`src/rtl/bpsk_pkg.sv`:
```
// Shared BPSK definitions: symbol width, default amplitude, mapper FSM states and the bit->symbol map.
// Used by both the modulator and the demapper so that symbol widths always agree.
package bpsk_pkg;

  localparam int SYM_W = 11;
  localparam logic signed [SYM_W-1:0] AMP_DEFAULT = 11'sd511;

  typedef enum logic {
    IDLE = 1'b0,
    SEND = 1'b1
  } state_t;

  // Inverse of the hard decision: 1 -> +amp, 0 -> -amp
  function automatic logic signed [SYM_W-1:0] map(input logic b,
                                                  input logic signed [SYM_W-1:0] amp);
    return b ? amp : -amp;
  endfunction

endpackage

```
`src/rtl/bpsk_sym_map.sv`:
```
// Registered bit -> (ar, ai) mapper; valid passes through one register stage and both
// symbol rails are forced to zero whenever the symbol is not valid.
module bpsk_sym_map
  import bpsk_pkg::*;
#(
  parameter logic signed [SYM_W-1:0] AMP = AMP_DEFAULT
) (
  input  logic                    clk,
  input  logic                    rst_n,
  input  logic                    vld_p0,
  input  logic                    sym_p0,
  output logic                    vld_p1,
  output logic signed [SYM_W-1:0] ar,
  output logic signed [SYM_W-1:0] ai
);

  // p0 -> p1: symbol register
  always_ff @(posedge clk or negedge rst_n) begin
    if (!rst_n) begin
      vld_p1 <= 1'b0;
      ar     <= '0;
      ai     <= '0;
    end else begin
      vld_p1 <= vld_p0;
      ar     <= vld_p0 ? map(sym_p0, AMP) : '0;
      ai     <= '0;
    end
  end

endmodule

```
`src/rtl/bpsk_mod.sv`:
```
// BPSK transmit mapper: byte handshake, MSB-first serialiser, SPS clocks per symbol.
// Optional differential encoding is enabled by defining BPSK_MOD_DIFF_EN.
module bpsk_mod
  import bpsk_pkg::*;
#(
  parameter logic signed [SYM_W-1:0] AMP = AMP_DEFAULT,
  parameter int                      SPS = 1
) (
  input  logic                    CLK,
  input  logic                    RST,
  input  logic                    valid_d,
  input  logic [7:0]              d,
  output logic                    ready_d,
  output logic                    valid_i,
  output logic signed [SYM_W-1:0] ar,
  output logic signed [SYM_W-1:0] ai
);

  localparam logic [7:0] SMP_LAST = 8'(SPS - 1);

  state_t     state, state_n;
  logic [2:0] bit_cnt, bit_cnt_n;
  logic [7:0] smp_cnt, smp_cnt_n;
  logic [7:0] shreg, shreg_n;
  logic       sym_last;
  logic       accept;
  logic       vld_p0;
  logic       sym_p0;
  logic       enc_p0;

  always_ff @(posedge CLK or negedge RST) begin
    if (!RST) begin
      state   <= IDLE;
      bit_cnt <= '0;
      smp_cnt <= '0;
      shreg   <= '0;
    end else begin
      state   <= state_n;
      bit_cnt <= bit_cnt_n;
      smp_cnt <= smp_cnt_n;
      shreg   <= shreg_n;
    end
  end

  // Next-state values also drive the mapper so the symbol appears in the same cycle
  // as the counters that describe it (registered outputs, no extra latency).
  always_comb begin
    sym_last  = (smp_cnt == SMP_LAST);
    ready_d   = (state == IDLE) || ((state == SEND) && (bit_cnt == 3'd7) && sym_last);
    accept    = valid_d && ready_d;
    state_n   = state;
    bit_cnt_n = bit_cnt;
    smp_cnt_n = smp_cnt;
    shreg_n   = shreg;
    case (state)
      IDLE: begin
        if (accept) begin
          state_n   = SEND;
          shreg_n   = d;
          bit_cnt_n = '0;
          smp_cnt_n = '0;
        end
      end
      SEND: begin
        if (!sym_last) begin
          smp_cnt_n = smp_cnt + 8'd1;
        end else begin
          smp_cnt_n = '0;
          if (bit_cnt != 3'd7) begin
            bit_cnt_n = bit_cnt + 3'd1;
            shreg_n   = {shreg[6:0], 1'b0};
          end else if (accept) begin
            shreg_n   = d;
            bit_cnt_n = '0;
          end else begin
            state_n   = IDLE;
            bit_cnt_n = '0;
            shreg_n   = '0;
          end
        end
      end
      default: state_n = IDLE;
    endcase
    vld_p0 = (state_n == SEND) && (smp_cnt_n == 8'd0);
    sym_p0 = shreg_n[7];
  end

`ifdef BPSK_MOD_DIFF_EN
  logic t_q;
  logic t_n;

  assign t_n    = sym_p0 ^ t_q;
  assign enc_p0 = t_n;

  // Encoder history survives IDLE gaps; only reset clears it
  always_ff @(posedge CLK or negedge RST) begin
    if (!RST) begin
      t_q <= 1'b1;
    end else if (vld_p0) begin
      t_q <= t_n;
    end
  end
`else
  assign enc_p0 = sym_p0;
`endif

  bpsk_sym_map #(
    .AMP(AMP)
  ) u_sym_map (
    .clk   (CLK),
    .rst_n (RST),
    .vld_p0(vld_p0),
    .sym_p0(enc_p0),
    .vld_p1(valid_i),
    .ar    (ar),
    .ai    (ai)
  );

endmodule

```
`config.mk`:
```
export PLATFORM = ihp-sg13g2
export DESIGN_NAME = bpsk_mod
export DESIGN_NICKNAME = d
export VERILOG_FILES = /design/src/rtl/bpsk_pkg.sv /design/src/rtl/bpsk_sym_map.sv /design/src/rtl/bpsk_mod.sv
export SDC_FILE = /design/constraint.sdc
export NUM_CORES = 1
export LEC_CHECK = 0
export ABC_AREA = 1
export ABC_CLOCK_PERIOD_IN_PS = 3200
export BUFFER_PORTS_ARGS = -buffer_cell sg13g2_buf_2
export CAP_MARGIN = 15
export CORE_MARGIN = 24
export CORE_UTILIZATION = 50
export CTS_BUF_LIST = sg13g2_buf_16
export DETAILED_ROUTE_END_ITERATION = 7
export PLACE_DENSITY = 0.77
export SETUP_SLACK_MARGIN = 0.15
export SLEW_MARGIN = 5
export SYNTH_ARGS = -nofsm -noshare
export SYNTH_HDL_FRONTEND = slang
export SYNTH_HIERARCHICAL = 1
export SYNTH_SLANG_ARGS = --single-unit
```
`constraint.sdc`:
```
create_clock -name CLK -period 3.2 [get_ports CLK]
set_input_delay 0.32 -clock CLK [delete_from_list [all_inputs] [get_ports CLK]]
set_output_delay 0.32 -clock CLK [all_outputs]
set_load 0.1 [all_outputs]
```
======== Word-level counts from Yosys, hierarchy flattened ========
Cells that the tools add are included.
storage, ports and cells
  logic and storage cells ................. 40
  register bits after elaboration ......... 32
cells by class
  equal/unequal tests ..................... 4
  multiplexer cells ....................... 18
  $add $sub $neg .......................... 2
  reductions and logical operators ........ 8
  bitwise gates (word level) .............. 1
operators by type and width
  operator             number
  $mux 8               6
  $pmux 8 s2           2
  $mux 11              2
  $logic_not 8->1      2
  $mux 3               3
  $add 8x1->8 const B  1
  $pmux 3 s2           1
  $logic_and 1x1->1    4
  $add 3x1->3 const B  1
  $eq 3x3->1 const B   1
  $mux 1               3
  $ne 3x3->1 const B   1
  $ne 2x1->1 const B   1
  $ne 2x2->1 const B   1
  $pmux 1 s2           1
  $reduce_and 2->1     1
  $logic_or 1x1->1     1
  $not 1->1            1

======== Longest topological paths before layout ========
Gate-level depths: netlist of run 1.
  depth after elaboration ................. 11
  gate-level depth with buffers ........... 12
  mapped depth without buffers ............ 11

======== By module ========
The synthesis of run 1 kept the hierarchy.
modules (own cells, without submodules)
  module        area an instance (sq um)  times used  seq. area each (sq um)  cells each
  bpsk_mod      1910.6                    1           979.8                   130
  bpsk_sym_map  335.7                     1           147.0                   28

======== Worst setup path after synthesis of run 1 ========
OpenSTA, ideal clock, no wires.
  kind .................................... register -> output
  start point ............................. register smp_cnt[0]
  end point ............................... output port ready_d
  arrival ................................. 1.110 ns
  cell stages (with the launch flop) ...... 6
  setup slack ............................. 1.770 ns
  cells stage by stage .................... dfrbpq_1 -> nor2_1 -> nand2_1 -> nor2_2 -> nor2b_1 -> nor2_1
on the way
  word-level cells in the longest chain between the ends .. 3
ends and longest elaborated chain
  item                    line            source
  start, declared         bpsk_mod.sv:23  logic [7:0] smp_cnt, smp_cnt_n;
  start signal, assigned  bpsk_mod.sv:40  smp_cnt <= smp_cnt_n;
  $logic_not 8->1         bpsk_mod.sv:48  sym_last = (smp_cnt == SMP_LAST);
  $logic_and 1x1->1       bpsk_mod.sv:49  ready_d = (state == IDLE) || ((state == SEND) && (bit_cnt == 3'd7) && sym_last);
  $logic_or 1x1->1        bpsk_mod.sv:49
  end, declared           bpsk_mod.sv:13  output logic ready_d,
No other way between the ends.

======== Worst setup path after layout of run 1 ========
  start point ............................. register state
  end point ............................... register u_sym_map.ar[9]
on the way
  word-level cells in the longest chain between the ends .. 10
ends and longest elaborated chain
  item                             line                            source
  start, declared                  bpsk_mod.sv:21                  state_t state, state_n;
  start signal, assigned           bpsk_mod.sv:38                  state <= state_n;
  $logic_and 1x1->1 (2 in series)  bpsk_mod.sv:49
  $logic_or 1x1->1                 bpsk_mod.sv:49
  $logic_and 1x1->1                bpsk_mod.sv:50                  accept = valid_d && ready_d;
  $mux 1                           bpsk_mod.sv:57, bpsk_mod.sv:72
  $mux 1                           bpsk_mod.sv:69                  if (bit_cnt != 3'd7) begin
  $mux 1                           bpsk_mod.sv:65                  if (!sym_last) begin
  $pmux 1 s2                       bpsk_mod.sv:55                  case (state)
  $logic_and 1x1->1 *              bpsk_mod.sv:84                  vld_p0 = (state_n == SEND) && (smp_cnt_n == 8'd0);
  net vld_p0                       bpsk_mod.sv:27                  logic vld_p0;
  $mux 11 *                        bpsk_sym_map.sv:25              ar <= vld_p0 ? map(sym_p0, AMP) : '0;
  end signal, assigned             bpsk_sym_map.sv:25
  end, declared                    bpsk_sym_map.sv:13              output logic signed [SYM_W-1:0] ar,
Mark *: on every way through the listed nets, which the timed path passes. The rest lies on a longest branch. The select of a mux whose other input is x is not followed.
A chain may end at the register's enable or synchronous reset.

==> results of run 1 <==
cells by family after synthesis:
family                 after synthesis  share of synthesized area (%)
other                                1                          0.323
flip-flops                          23                           50.2
AO/OA/AOI/OAI                       14                           5.82
AND/OR/NAND/NOR                     80                           29.7
buffers and inverters               40                           14.0
synthesized netlist by cell type:
cell type,instances
a21o_1,1
buf_16,1
nand2_1,40
and2_1,1
nor3_2,1
inv_8,1
nor3_1,5
nor2b_1,2
dfrbpq_1,23
inv_2,3
o21ai_1,3
nor2_1,8
nand2_2,4
inv_1,14
tielo,1
buf_1,21
nand4_1,1
nor2_2,5
nor2b_2,1
nand3_1,11
a21oi_1,10
or2_1,1
area by class of cell:
class / count / area (um2)
fill: 236 / 1700
sequential: 23 / 1130
multi-input combinational: 94 / 798
timing repair buffer: 27 / 238
clock buffer: 5 / 227
inverter: 18 / 116
tie: 11 / 79.8
clock inverter: 1 / 5.44
per-layer routing:
layer / global-route usage, % / part of all wire, % / up-vias
Metal1: - / - / 524
Metal2: 11.6 / 53 / 406
Metal3: 7.12 / 46 / 11
Metal4: 0 / 1.7 / 0
Metal5: 0 / 0 / -
state kept, by name (all words and copies together) (netlist names):
signal / flops
state: 1
smp_cnt: 8
u_sym_map/ar: 3
shreg: 8
bit_cnt: 3
metrics by stage:
| step | setup slack [ns] | utilization (%) |
|---|---|---|
| final | 1.78 | 60.4 |
| after global routing | 1.65 | 60.4 |
| after CTS | 1.79 | 60.4 |
| after detailed placement | 1.81 | 55.0 |
| after global placement | 1.89 | 55.0 |
| after floorplan | 1.77 | - |
where the power goes:
part	internal (W)	switching (W)	total, W
clock network	0.000228	0.0000831	0.000311
registers	0.000536	0.0000502	0.000586
logic	0.0000730	0.000134	0.000207
worst max-delay path, stage by stage, from the launching register on:
cell and delay (ns):
dfrbpq_1 0.25, buf_1 0.17, inv_8 0.04, nor2_2 0.12
nand2_1 0.12, o21ai_1 0.09, nand2_1 0.08, nor3_1 0.16
nand2_2 0.08, nor2_2 0.11, inv_2 0.04, nor2_2 0.05
worst max path at each step:
stage | cells past startpoint | start | slack [ns] | end
finish | 11 | state | 1.78 | u_sym_map/ar[9]
global route | 11 | state | 1.65 | u_sym_map/ar[9]
CTS | 11 | state | 1.79 | u_sym_map/ar[9]
detailed placement | 11 | state | 1.81 | u_sym_map/ar[9]
global placement | 10 | valid_d | 1.89 | u_sym_map/ar[8]
floorplan | 5 | smp_cnt[0] | 1.77 | ready_d
==> run_results.csv, run 1 <==
group,metric,value,unit
run_status,status,"finished, final reports clean",
logic_synthesis,avgSynthCellArea,14.2,um2
logic_synthesis,synth.distinct_cells,22,
critical_path,crit_fanout,8,
finish,final_common_cell,"nand2_1",
clock_tree,cts_root_buffer,"buf_16",
floorplan,die_h,115,um
hold_path,hold_depth,2,
logic_synthesis,syn_area,2250,um2
placed_design,port_buffers,23,
finish,final_cell_mix,"nand2_1 (40), dfrbpq_1 (23), buf_2 (23), inv_1 (15)",
global_route,grt_antenna_before_repair,0,
detailed_routing,vias,941,
detailed_routing,routed_via_density,5.26,
logic_synthesis,ys_ff_latch,23,
sta,period_minus_slack,1.42,ns
placed_design,numPlacedInstances,173,
clock_tree,numClockSinks,23,
detailed_routing,routed_wl,3970,um
global_route,grt_overflow,0,
global_route,grt_usage,4.54,%
floorplan,die_w,115,um
logic_synthesis,synthCells,158,
hold_path,min_to,"bit_cnt[1]",
critical_path,crit_path_end_kind,"flop",
sta,tightest_slew,0.273,ns
global_route,grt_pass1_vias,1016,
placed_design,gp_congestion,0.538,
critical_path,crit_arrival,1.42,ns
sta,rsz0062_at_grt,"false",
sta,drv_fanout,0,
critical_path,required,3.21,ns
clock_tree,cts.repair.resized,0,
hold_path,hold_path_class,"reg -> reg",
placed_design,place_hpwl,3260,um
logic_synthesis,ys_seq_area_share,50.2,%
critical_path,rr_endpoint,"u_sym_map/ar[9]",
floorplan,initial_core_util,52.4,%
detailed_routing,drtAntennaViolNets,0,
sta,final_max_slew_viol_count,0,
clock_tree,numCtsBuffers,5,
detailed_routing,drt_pass1_iterations,4,
sta,hold_violations,0,
finish,drive_gt1_share,24.0,%
hold_path,min_from,"bit_cnt[1]",
clock_tree,htree_levels,2,
logic_synthesis,yosys_warnings,4,
detailed_routing,remaining_drc_errors,0,
sta,setup_viol,0,
detailed_routing,wl_metal4,66,um
power_and_ir_drop,peakVddDrop,10500,uV
critical_path,reg2regPathDepth,11,
sta,fin_crit_sh,44.2,%
logic_synthesis,synth_area_leaders,"dfrbpq_1 (50%), nand2_1 (13%), buf_1 (6.8%)",
finish,instances_no_fill,179,
finish,stdcell_area,2590,um2
detailed_routing,wire_per_inst,22.2,um
critical_path,startpoint_type,"flop",
detailed_routing,wl_metal2,2090,um
critical_path,crit_type,"reg -> reg",
critical_path,rrSetupSlack,1.78,ns
floorplan,tap_cells,0,
sta,finClkSkew,0.000921,ns
critical_path,r2r_start,"state",
run,drv_cap,0,
global_route,grt_max_degree,9,
clock_tree,cts_setup_buffers,0,
sta,maxSlewHeadroom,89.1,%
clock_tree,clk_pin_slew,0.02,ns
logic_synthesis,synth.largest_area_cell,"dfrbpq_1",
floorplan,core-area,4290,um2
power_and_ir_drop,powerDensity,426,nW/um2
global_route,grt_pass1_wl,6390,um
floorplan,rows,17,
finish,diodes,0,
power_and_ir_drop,p_leak,121,nW
logic_synthesis,yosys.area.top_type_share,50.2,%
clock_tree,cts_tree,"built",
finish,syn_to_final_growth,15.3,%
floorplan,die-area,13200,um2
placed_design,placed_area,2360,um2
power_and_ir_drop,finalPower,0.00110,W
floorplan,io_pins,35,
sta,fmax,0.706,GHz
detailed_routing,drt_iter0_drc,64,
sta,fin_hold_ws,0.286,ns
finish,nNetsFinal,191,
clock_tree,cts_buffer_depth,2,
sta,finalSetupTns,0,ns
clock_tree,cts_hold_buf,0,
clock_tree,clk_latency,0.13,ns
detailed_routing,route.metal3.wl,1820,um
(Power assumes the default switching activity.)
==> inputs of run 2 (changes only) <==
--- a/config.mk
+++ b/config.mk
@@ -5,15 +5,15 @@
 export SDC_FILE = /design/constraint.sdc
 export NUM_CORES = 1
 export LEC_CHECK = 0
-export ABC_AREA = 1
-export ABC_CLOCK_PERIOD_IN_PS = 3200
+export ABC_AREA = 0
+export ABC_CLOCK_PERIOD_IN_PS = 1200
 export BUFFER_PORTS_ARGS = -buffer_cell sg13g2_buf_2
 export CAP_MARGIN = 15
 export CORE_MARGIN = 24
 export CORE_UTILIZATION = 50
 export CTS_BUF_LIST = sg13g2_buf_16
 export DETAILED_ROUTE_END_ITERATION = 7
-export PLACE_DENSITY = 0.77
+export PLACE_DENSITY = 0.78
 export SETUP_SLACK_MARGIN = 0.15
 export SLEW_MARGIN = 5
 export SYNTH_ARGS = -nofsm -noshare
==> constraint.sdc (replaced) <==
create_clock -name CLK -period 1.2 [get_ports CLK]
set_input_delay 0.12 -clock CLK [delete_from_list [all_inputs] [get_ports CLK]]
set_output_delay 0.12 -clock CLK [all_outputs]
set_load 0.1 [all_outputs]
==> run_results.csv, run 2 <==
group,metric,value,unit
run_status,status,"finished, final reports clean",
clock_tree,cts_hold_buf,0,
clock_tree,clk_latency,0.13,ns
sta,finClkSkew,0.00217,ns
logic_synthesis,synth_area_leaders,"dfrbpq_1 (42%), mux2_1 (11%), buf_1 (6.3%)",
logic_synthesis,ys_seq_area_share,42.2,%
placed_design,port_buffers,23,
finish,fin_util,67.7,%
sta,maxSlewHeadroom,91.0,%
clock_tree,numClockSinks,23,
finish,final_common_cell,"buf_1",
detailed_routing,routed_wl,5710,um
finish,reg_top3,"shreg: 8 flops, smp_cnt: 8 flops",
clock_tree,htree_levels,2,
critical_path,crit_arrival,1.20,ns
finish,nNetsFinal,230,
sta,fmax,0.840,GHz
clock_tree,numCtsBuffers,5,
logic_synthesis,synth.largest_area_cell,"dfrbpq_1",
sta,drv_fanout,0,
logic_synthesis,synth.distinct_cells,30,
finish,final_cell_mix,"buf_1 (33), buf_2 (28), mux2_1 (16), dfrbpq_1 (16), o21ai_1 (12)",
detailed_routing,wl_metal2,2770,um
critical_path,crit_path_end_kind,"flop",
floorplan,die-area,14700,um2
sta,period_minus_slack,1.19,ns
logic_synthesis,avgSynthCellArea,16.3,um2
detailed_routing,vias,1352,
floorplan,die_h,121,um
detailed_routing,remaining_drc_errors,0,
power_and_ir_drop,powerDensity,587,nW/um2
floorplan,core-area,4960,um2
sta,hold_violations,0,
sta,setup_viol,0,
clock_tree,cts_root_buffer,"buf_16",
detailed_routing,wl_metal4,565,um
critical_path,crit_type,"reg -> reg",
logic_synthesis,synth_flop_cell,"dfrbpq_1",
logic_synthesis,syn_area,2670,um2
detailed_routing,drt_pass1_iterations,4,
logic_synthesis,yosys_warnings,4,
global_route,grt_pass1_vias,1330,
finish,drive_gt1_share,27.4,%
power_and_ir_drop,peakVddDrop,3490,uV
global_route,grt_usage,5.54,%
detailed_routing,drtAntennaViolNets,0,
power_and_ir_drop,p_leak,128,nW
critical_path,startpoint_type,"flop",
sta,tightest_slew,0.227,ns
clock_tree,cts_tree,"built",
sta,fin_crit_sh,99.2,%
logic_synthesis,synthCells,164,
floorplan,io_pins,35,
logic_synthesis,synthTopCellsByCount,"buf_1 (23), dfrbpq_1 (23), mux2_1 (16)",
logic_synthesis,yosys.area.top_type_share,42.2,%
sta,final_max_slew_viol_count,0,
sta,fin_hold_ws,0.203,ns
floorplan,die_w,121,um
sta,rsz0062_at_grt,"true",
detailed_routing,drt_iter0_drc,155,
finish,diodes,0,
critical_path,crit_fanout,4,
finish,syn_to_final_growth,25.9,%
run,drv_cap,0,
floorplan,rows,18,
global_route,grt_antenna_before_repair,0,
detailed_routing,wire_per_inst,26.1,um
floorplan,tap_cells,0,
detailed_routing,route.metal3.wl,2370,um
global_route,grt_overflow,0,
clock_tree,clk_pin_slew,0.02,ns
global_route,grt_max_degree,9,
finish,n_fill_cell,233,
detailed_routing,highest_layer,"Metal5",
detailed_routing,routed_via_density,6.17,
placed_design,gp_congestion,0.523,
hold_path,hold_path_class,"in -> reg",
critical_path,required,1.21,ns
floorplan,initial_core_util,53.8,%
clock_tree,cts_buffer_depth,2,
logic_synthesis,ys_ff_latch,23,
placed_design,place_hpwl,3850,um
global_route,grt_pass1_wl,8830,um
## run 2: changes by cell type after synthesis, moves of 5 or more
cell and delta:
nand2_1 -33, mux2_1 +16, and2_1 +9, o21ai_1 +9
a21o_1 +6, inv_1 -6, mux2_2 +6, a21oi_1 -5
nor2_2 -5
## run 2: final timing paths
kind	from	endpoint	slack, ns	cells past startpoint
worst max-delay path	smp_cnt[1]	u_sym_map/ar[9]	0.01	6
worst min-delay path	d[0]	shreg[0]	0.20	3
worst max register to register	smp_cnt[1]	u_sym_map/ar[9]	0.01	6
worst min register to register	bit_cnt[2]	bit_cnt[2]	0.33	2
max in group asynchronous	RST	shreg[3]	0.69	2
min in group asynchronous	RST	smp_cnt[4]	0.21	1
## run 2: layout make-up
class / count / area [um2] / area share (%)
Sequential cell: 23 / 1140 / 33.9
Multi-Input combinational cell: 104 / 1260 / 37.6
Timing Repair Buffer: 65 / 588 / 17.5
Clock inverter: 2 / 10.9 / 0.324
Tie cell: 11 / 79.8 / 2.38
Clock buffer: 5 / 227 / 6.75
Inverter: 9 / 50.8 / 1.51
## run 2: critical path, stage by stage, from the launching register on
cell and delay [ns]:
dfrbpq_2 0.20, buf_1 0.09, and4_2 0.19, nand3_1 0.12
mux2_1 0.17, and4_1 0.18, nor2b_2 0.11
## run 2: cells by family (layout without fill, tap and decap cells)
group                     count (synthesis)  in the layout  synth area share, %
and+or+nand+nor                          49             49                 17.9
buffers and inverters                    36             81                 10.7
AOI/OAI and AO/OA                        28             28                 10.9
DFF                                      23             23                 42.2
muxes                                    22             22                 15.4
xor gates and xnor gates                  5              5                 2.72
other                                     1             11                0.272
## run 2: per-stage QoR
step | cell area, um2 | std cells | total power, W | setup TNS, ns | worst slack (ns)
finish | 3360 | 219 | 0.00197 | 0 | 0.0101
global route | 3360 | 219 | 0.00202 | -0.192 | -0.0591
CTS | 3320 | 216 | 0.00198 | 0 | 0.0755
detailed placement | 2860 | 186 | 0.00113 | 0 | 0.0479
global placement | 2860 | 186 | 0.00113 | 0 | 0.0784
floorplan | 2750 | 174 | 0.00111 | -0.738 | -0.455
## run 2: power breakdown
| part | total [W] | switching, W | internal [W] |
|---|---|---|---|
| Sequential | 0.00100 | 0.000000545 | 0.00100 |
| Clock | 0.000844 | 0.000232 | 0.000611 |
| Combinational | 0.000127 | 0.0000994 | 0.0000277 |
## run 2: repair_timing
| item | in CTS | in global routing |
|---|---|---|
| setup buffers | 23 | 3 |
| gates resized for setup | 15 | 2 |
| setup endpoints to repair | 14 | 19 |
| endpoints found under the hold margin | 0 | 0 |
| pin swaps | 9 | 9 |
## run 2: metal layers
| metal | track usage, % | up-vias |
|---|---|---|
| Metal1 | - | 669 |
| Metal2 | 14.2 | 598 |
| Metal3 | 8.31 | 83 |
| Metal4 | 0.357 | 2 |
| Metal5 | 0 | - |
==> inputs of run 3 (changes only) <==
--- a/config.mk
+++ b/config.mk
@@ -9,7 +9,6 @@
 export ABC_CLOCK_PERIOD_IN_PS = 1200
 export BUFFER_PORTS_ARGS = -buffer_cell sg13g2_buf_2
 export CAP_MARGIN = 15
-export CORE_MARGIN = 24
 export CORE_UTILIZATION = 50
 export CTS_BUF_LIST = sg13g2_buf_16
 export DETAILED_ROUTE_END_ITERATION = 7
==> run_results.csv, run 3 (synthesized netlist as in run 2, its figures left out) <==
group,metric,value,unit
critical_path,startpoint_type,"flop",
sta,fin_hold_ws,0.203,ns
clock_tree,clk_pin_slew,0.02,ns
clock_tree,cts_hold_buf,0,
run_status,status,"finished, final reports clean",
sta,finClkSkew,0.00262,ns
global_route,grt_antenna_before_repair,0,
detailed_routing,routed_wl,5220,um
power_and_ir_drop,p_comb_share,6.4,%
floorplan,io_pins,35,
critical_path,crit_fanout,6,
sta,setup_viol,0,
power_and_ir_drop,powerDensity,592,nW/um2
floorplan,die_w,108,um
global_route,grt_overflow,0,
sta,finalSetupTns,0,ns
detailed_routing,vias,1312,
sta,period_minus_slack,1.13,ns
clock_tree,clk_latency,0.13,ns
detailed_routing,wire_per_inst,24.0,um
placed_design,gp_congestion,0.491,
sta,fin_crit_sh,94.1,%
power_and_ir_drop,peakVddDrop,3030,uV
clock_tree,numCtsBuffers,5,
critical_path,crit_arrival,1.14,ns
critical_path,required,1.22,ns
sta,maxSlewHeadroom,90.3,%
finish,final_cell_mix,"buf_1 (32), buf_2 (27), mux2_1 (16), dfrbpq_1 (15), o21ai_1 (12)",
placed_design,place_hpwl,3860,um
clock_tree,cts_buffer_depth,2,
run,drv_cap,0,
power_and_ir_drop,p_int,0.00164,W
floorplan,tap_cells,0,
placed_design,port_buffers,23,
clock_tree,cts_tree,"built",
clock_tree,numClockSinks,23,
floorplan,rows,18,
placed_design,numPlacedInstances,193,
finish,drive_gt1_share,26.1,%
detailed_routing,drt_pass1_iterations,4,
power_and_ir_drop,seqPwrFrac,50.6,%
finish,instances_no_fill,218,
floorplan,die-area,11700,um2
sta,fmax,0.886,GHz
global_route,grt_pass1_wl,8410,um
finish,diodes,0,
power_and_ir_drop,p_leak,126,nW
hold_path,hold_path_class,"in -> reg",
sta,tightest_slew,0.243,ns
finish,nNetsFinal,228,
finish,syn_to_final_growth,25.2,%
detailed_routing,drtAntennaViolNets,0,
detailed_routing,remaining_drc_errors,0,
global_route,grt_max_degree,9,
finish,final_common_cell,"buf_1",
clock_tree,cts_root_buffer,"buf_16",
sta,rsz0062_at_grt,"true",
critical_path,crit_type,"reg -> reg",
global_route,grt_usage,6.34,%
detailed_routing,routed_via_density,6.02,
sta,final_max_slew_viol_count,0,
critical_path,crit_path_end_kind,"flop",
finish,reg_top3,"shreg: 8 flops, smp_cnt: 8 flops",
power_and_ir_drop,p_clk_share,43.0,%
floorplan,initial_core_util,54.1,%
floorplan,die_h,108,um
floorplan,core-area,4930,um2
power_and_ir_drop,power.share.switching,17.0,%
global_route,grt_pass1_vias,1303,
sta,drv_fanout,0,
finish,n_fill_cell,234,
detailed_routing,drt_iter0_drc,77,
clock_tree,htree_levels,2,
power_and_ir_drop,net-switching-power,0.000336,W
sta,hold_violations,0,
==> run 3: cell type report <==
cell class                      count  area [um2]  share of cell area [%]
Inverter                            9        50.8                    1.52
Clock inverter                      3        16.3                   0.489
Tie cell                           11        79.8                    2.39
Clock buffer                        5         227                    6.79
Timing Repair Buffer               63         572                    17.1
Multi-Input combinational cell    104        1250                    37.5
Sequential cell                    23        1140                    34.2
==> run 3: final timing paths <==
| check | slack, ns | cells after the start | end | start |
|---|---|---|---|---|
| worst max-delay path | 0.07 | 7 | state | bit_cnt[0] |
| worst min-delay path | 0.20 | 3 | shreg[0] | d[0] |
| worst max register to register | 0.07 | 7 | state | bit_cnt[0] |
| worst min register to register | 0.32 | 2 | bit_cnt[2] | bit_cnt[2] |
| max in group asynchronous | 0.66 | 2 | shreg[6] | RST |
| min in group asynchronous | 0.22 | 1 | bit_cnt[1] | RST |
==> run 3: per-stage QoR <==
stage	worst slack (ns)	total power (W)	utilization, %	instance area, um2
after floorplan	-0.455	0.00111	-	2750
after global placement	0.0513	0.00113	58.9	2910
after detailed placement	0.0190	0.00113	58.9	2910
after CTS	0.101	0.00199	67.3	3320
after global routing	0.00416	0.00203	67.7	3340
final	0.0714	0.00198	67.7	3340
==> run 3: power groups by stage <==
| stage | clock network (W) | registers [W] | logic, W |
|---|---|---|---|
| after detailed placement | 0 | 0.00101 | 0.000125 |
| after global routing | 0.000896 | 0.00100 | 0.000133 |
| after floorplan | 0 | 0.00101 | 0.000102 |
| final | 0.000851 | 0.00100 | 0.000126 |
| after CTS | 0.000862 | 0.00100 | 0.000125 |
| after global placement | 0 | 0.00101 | 0.000122 |
==> run 3: per-layer routing <==
layer	routed length [um]	GRT usage, %	up-vias
Metal1	-	-	664
Metal2	3090	18.8	583
Metal3	1830	8.02	65
Metal4	305	0	0
Metal5	0	0	-
==> run 3: what timing repair did <==
action	in CTS	in global routing
gates cloned	0	0
setup buffers	15	2
pin swaps	9	11
resized for setup	12	3
endpoints found under the setup margin	15	15
==> run 3: critical path, cell delays in order, from the launching register on <==
cell and delay [ns]:
dfrbpq_1 0.17, buf_1 0.13, nand3_1 0.20, o21ai_1 0.21
buf_1 0.12, buf_1 0.07, buf_1 0.07, nand2_1 0.04
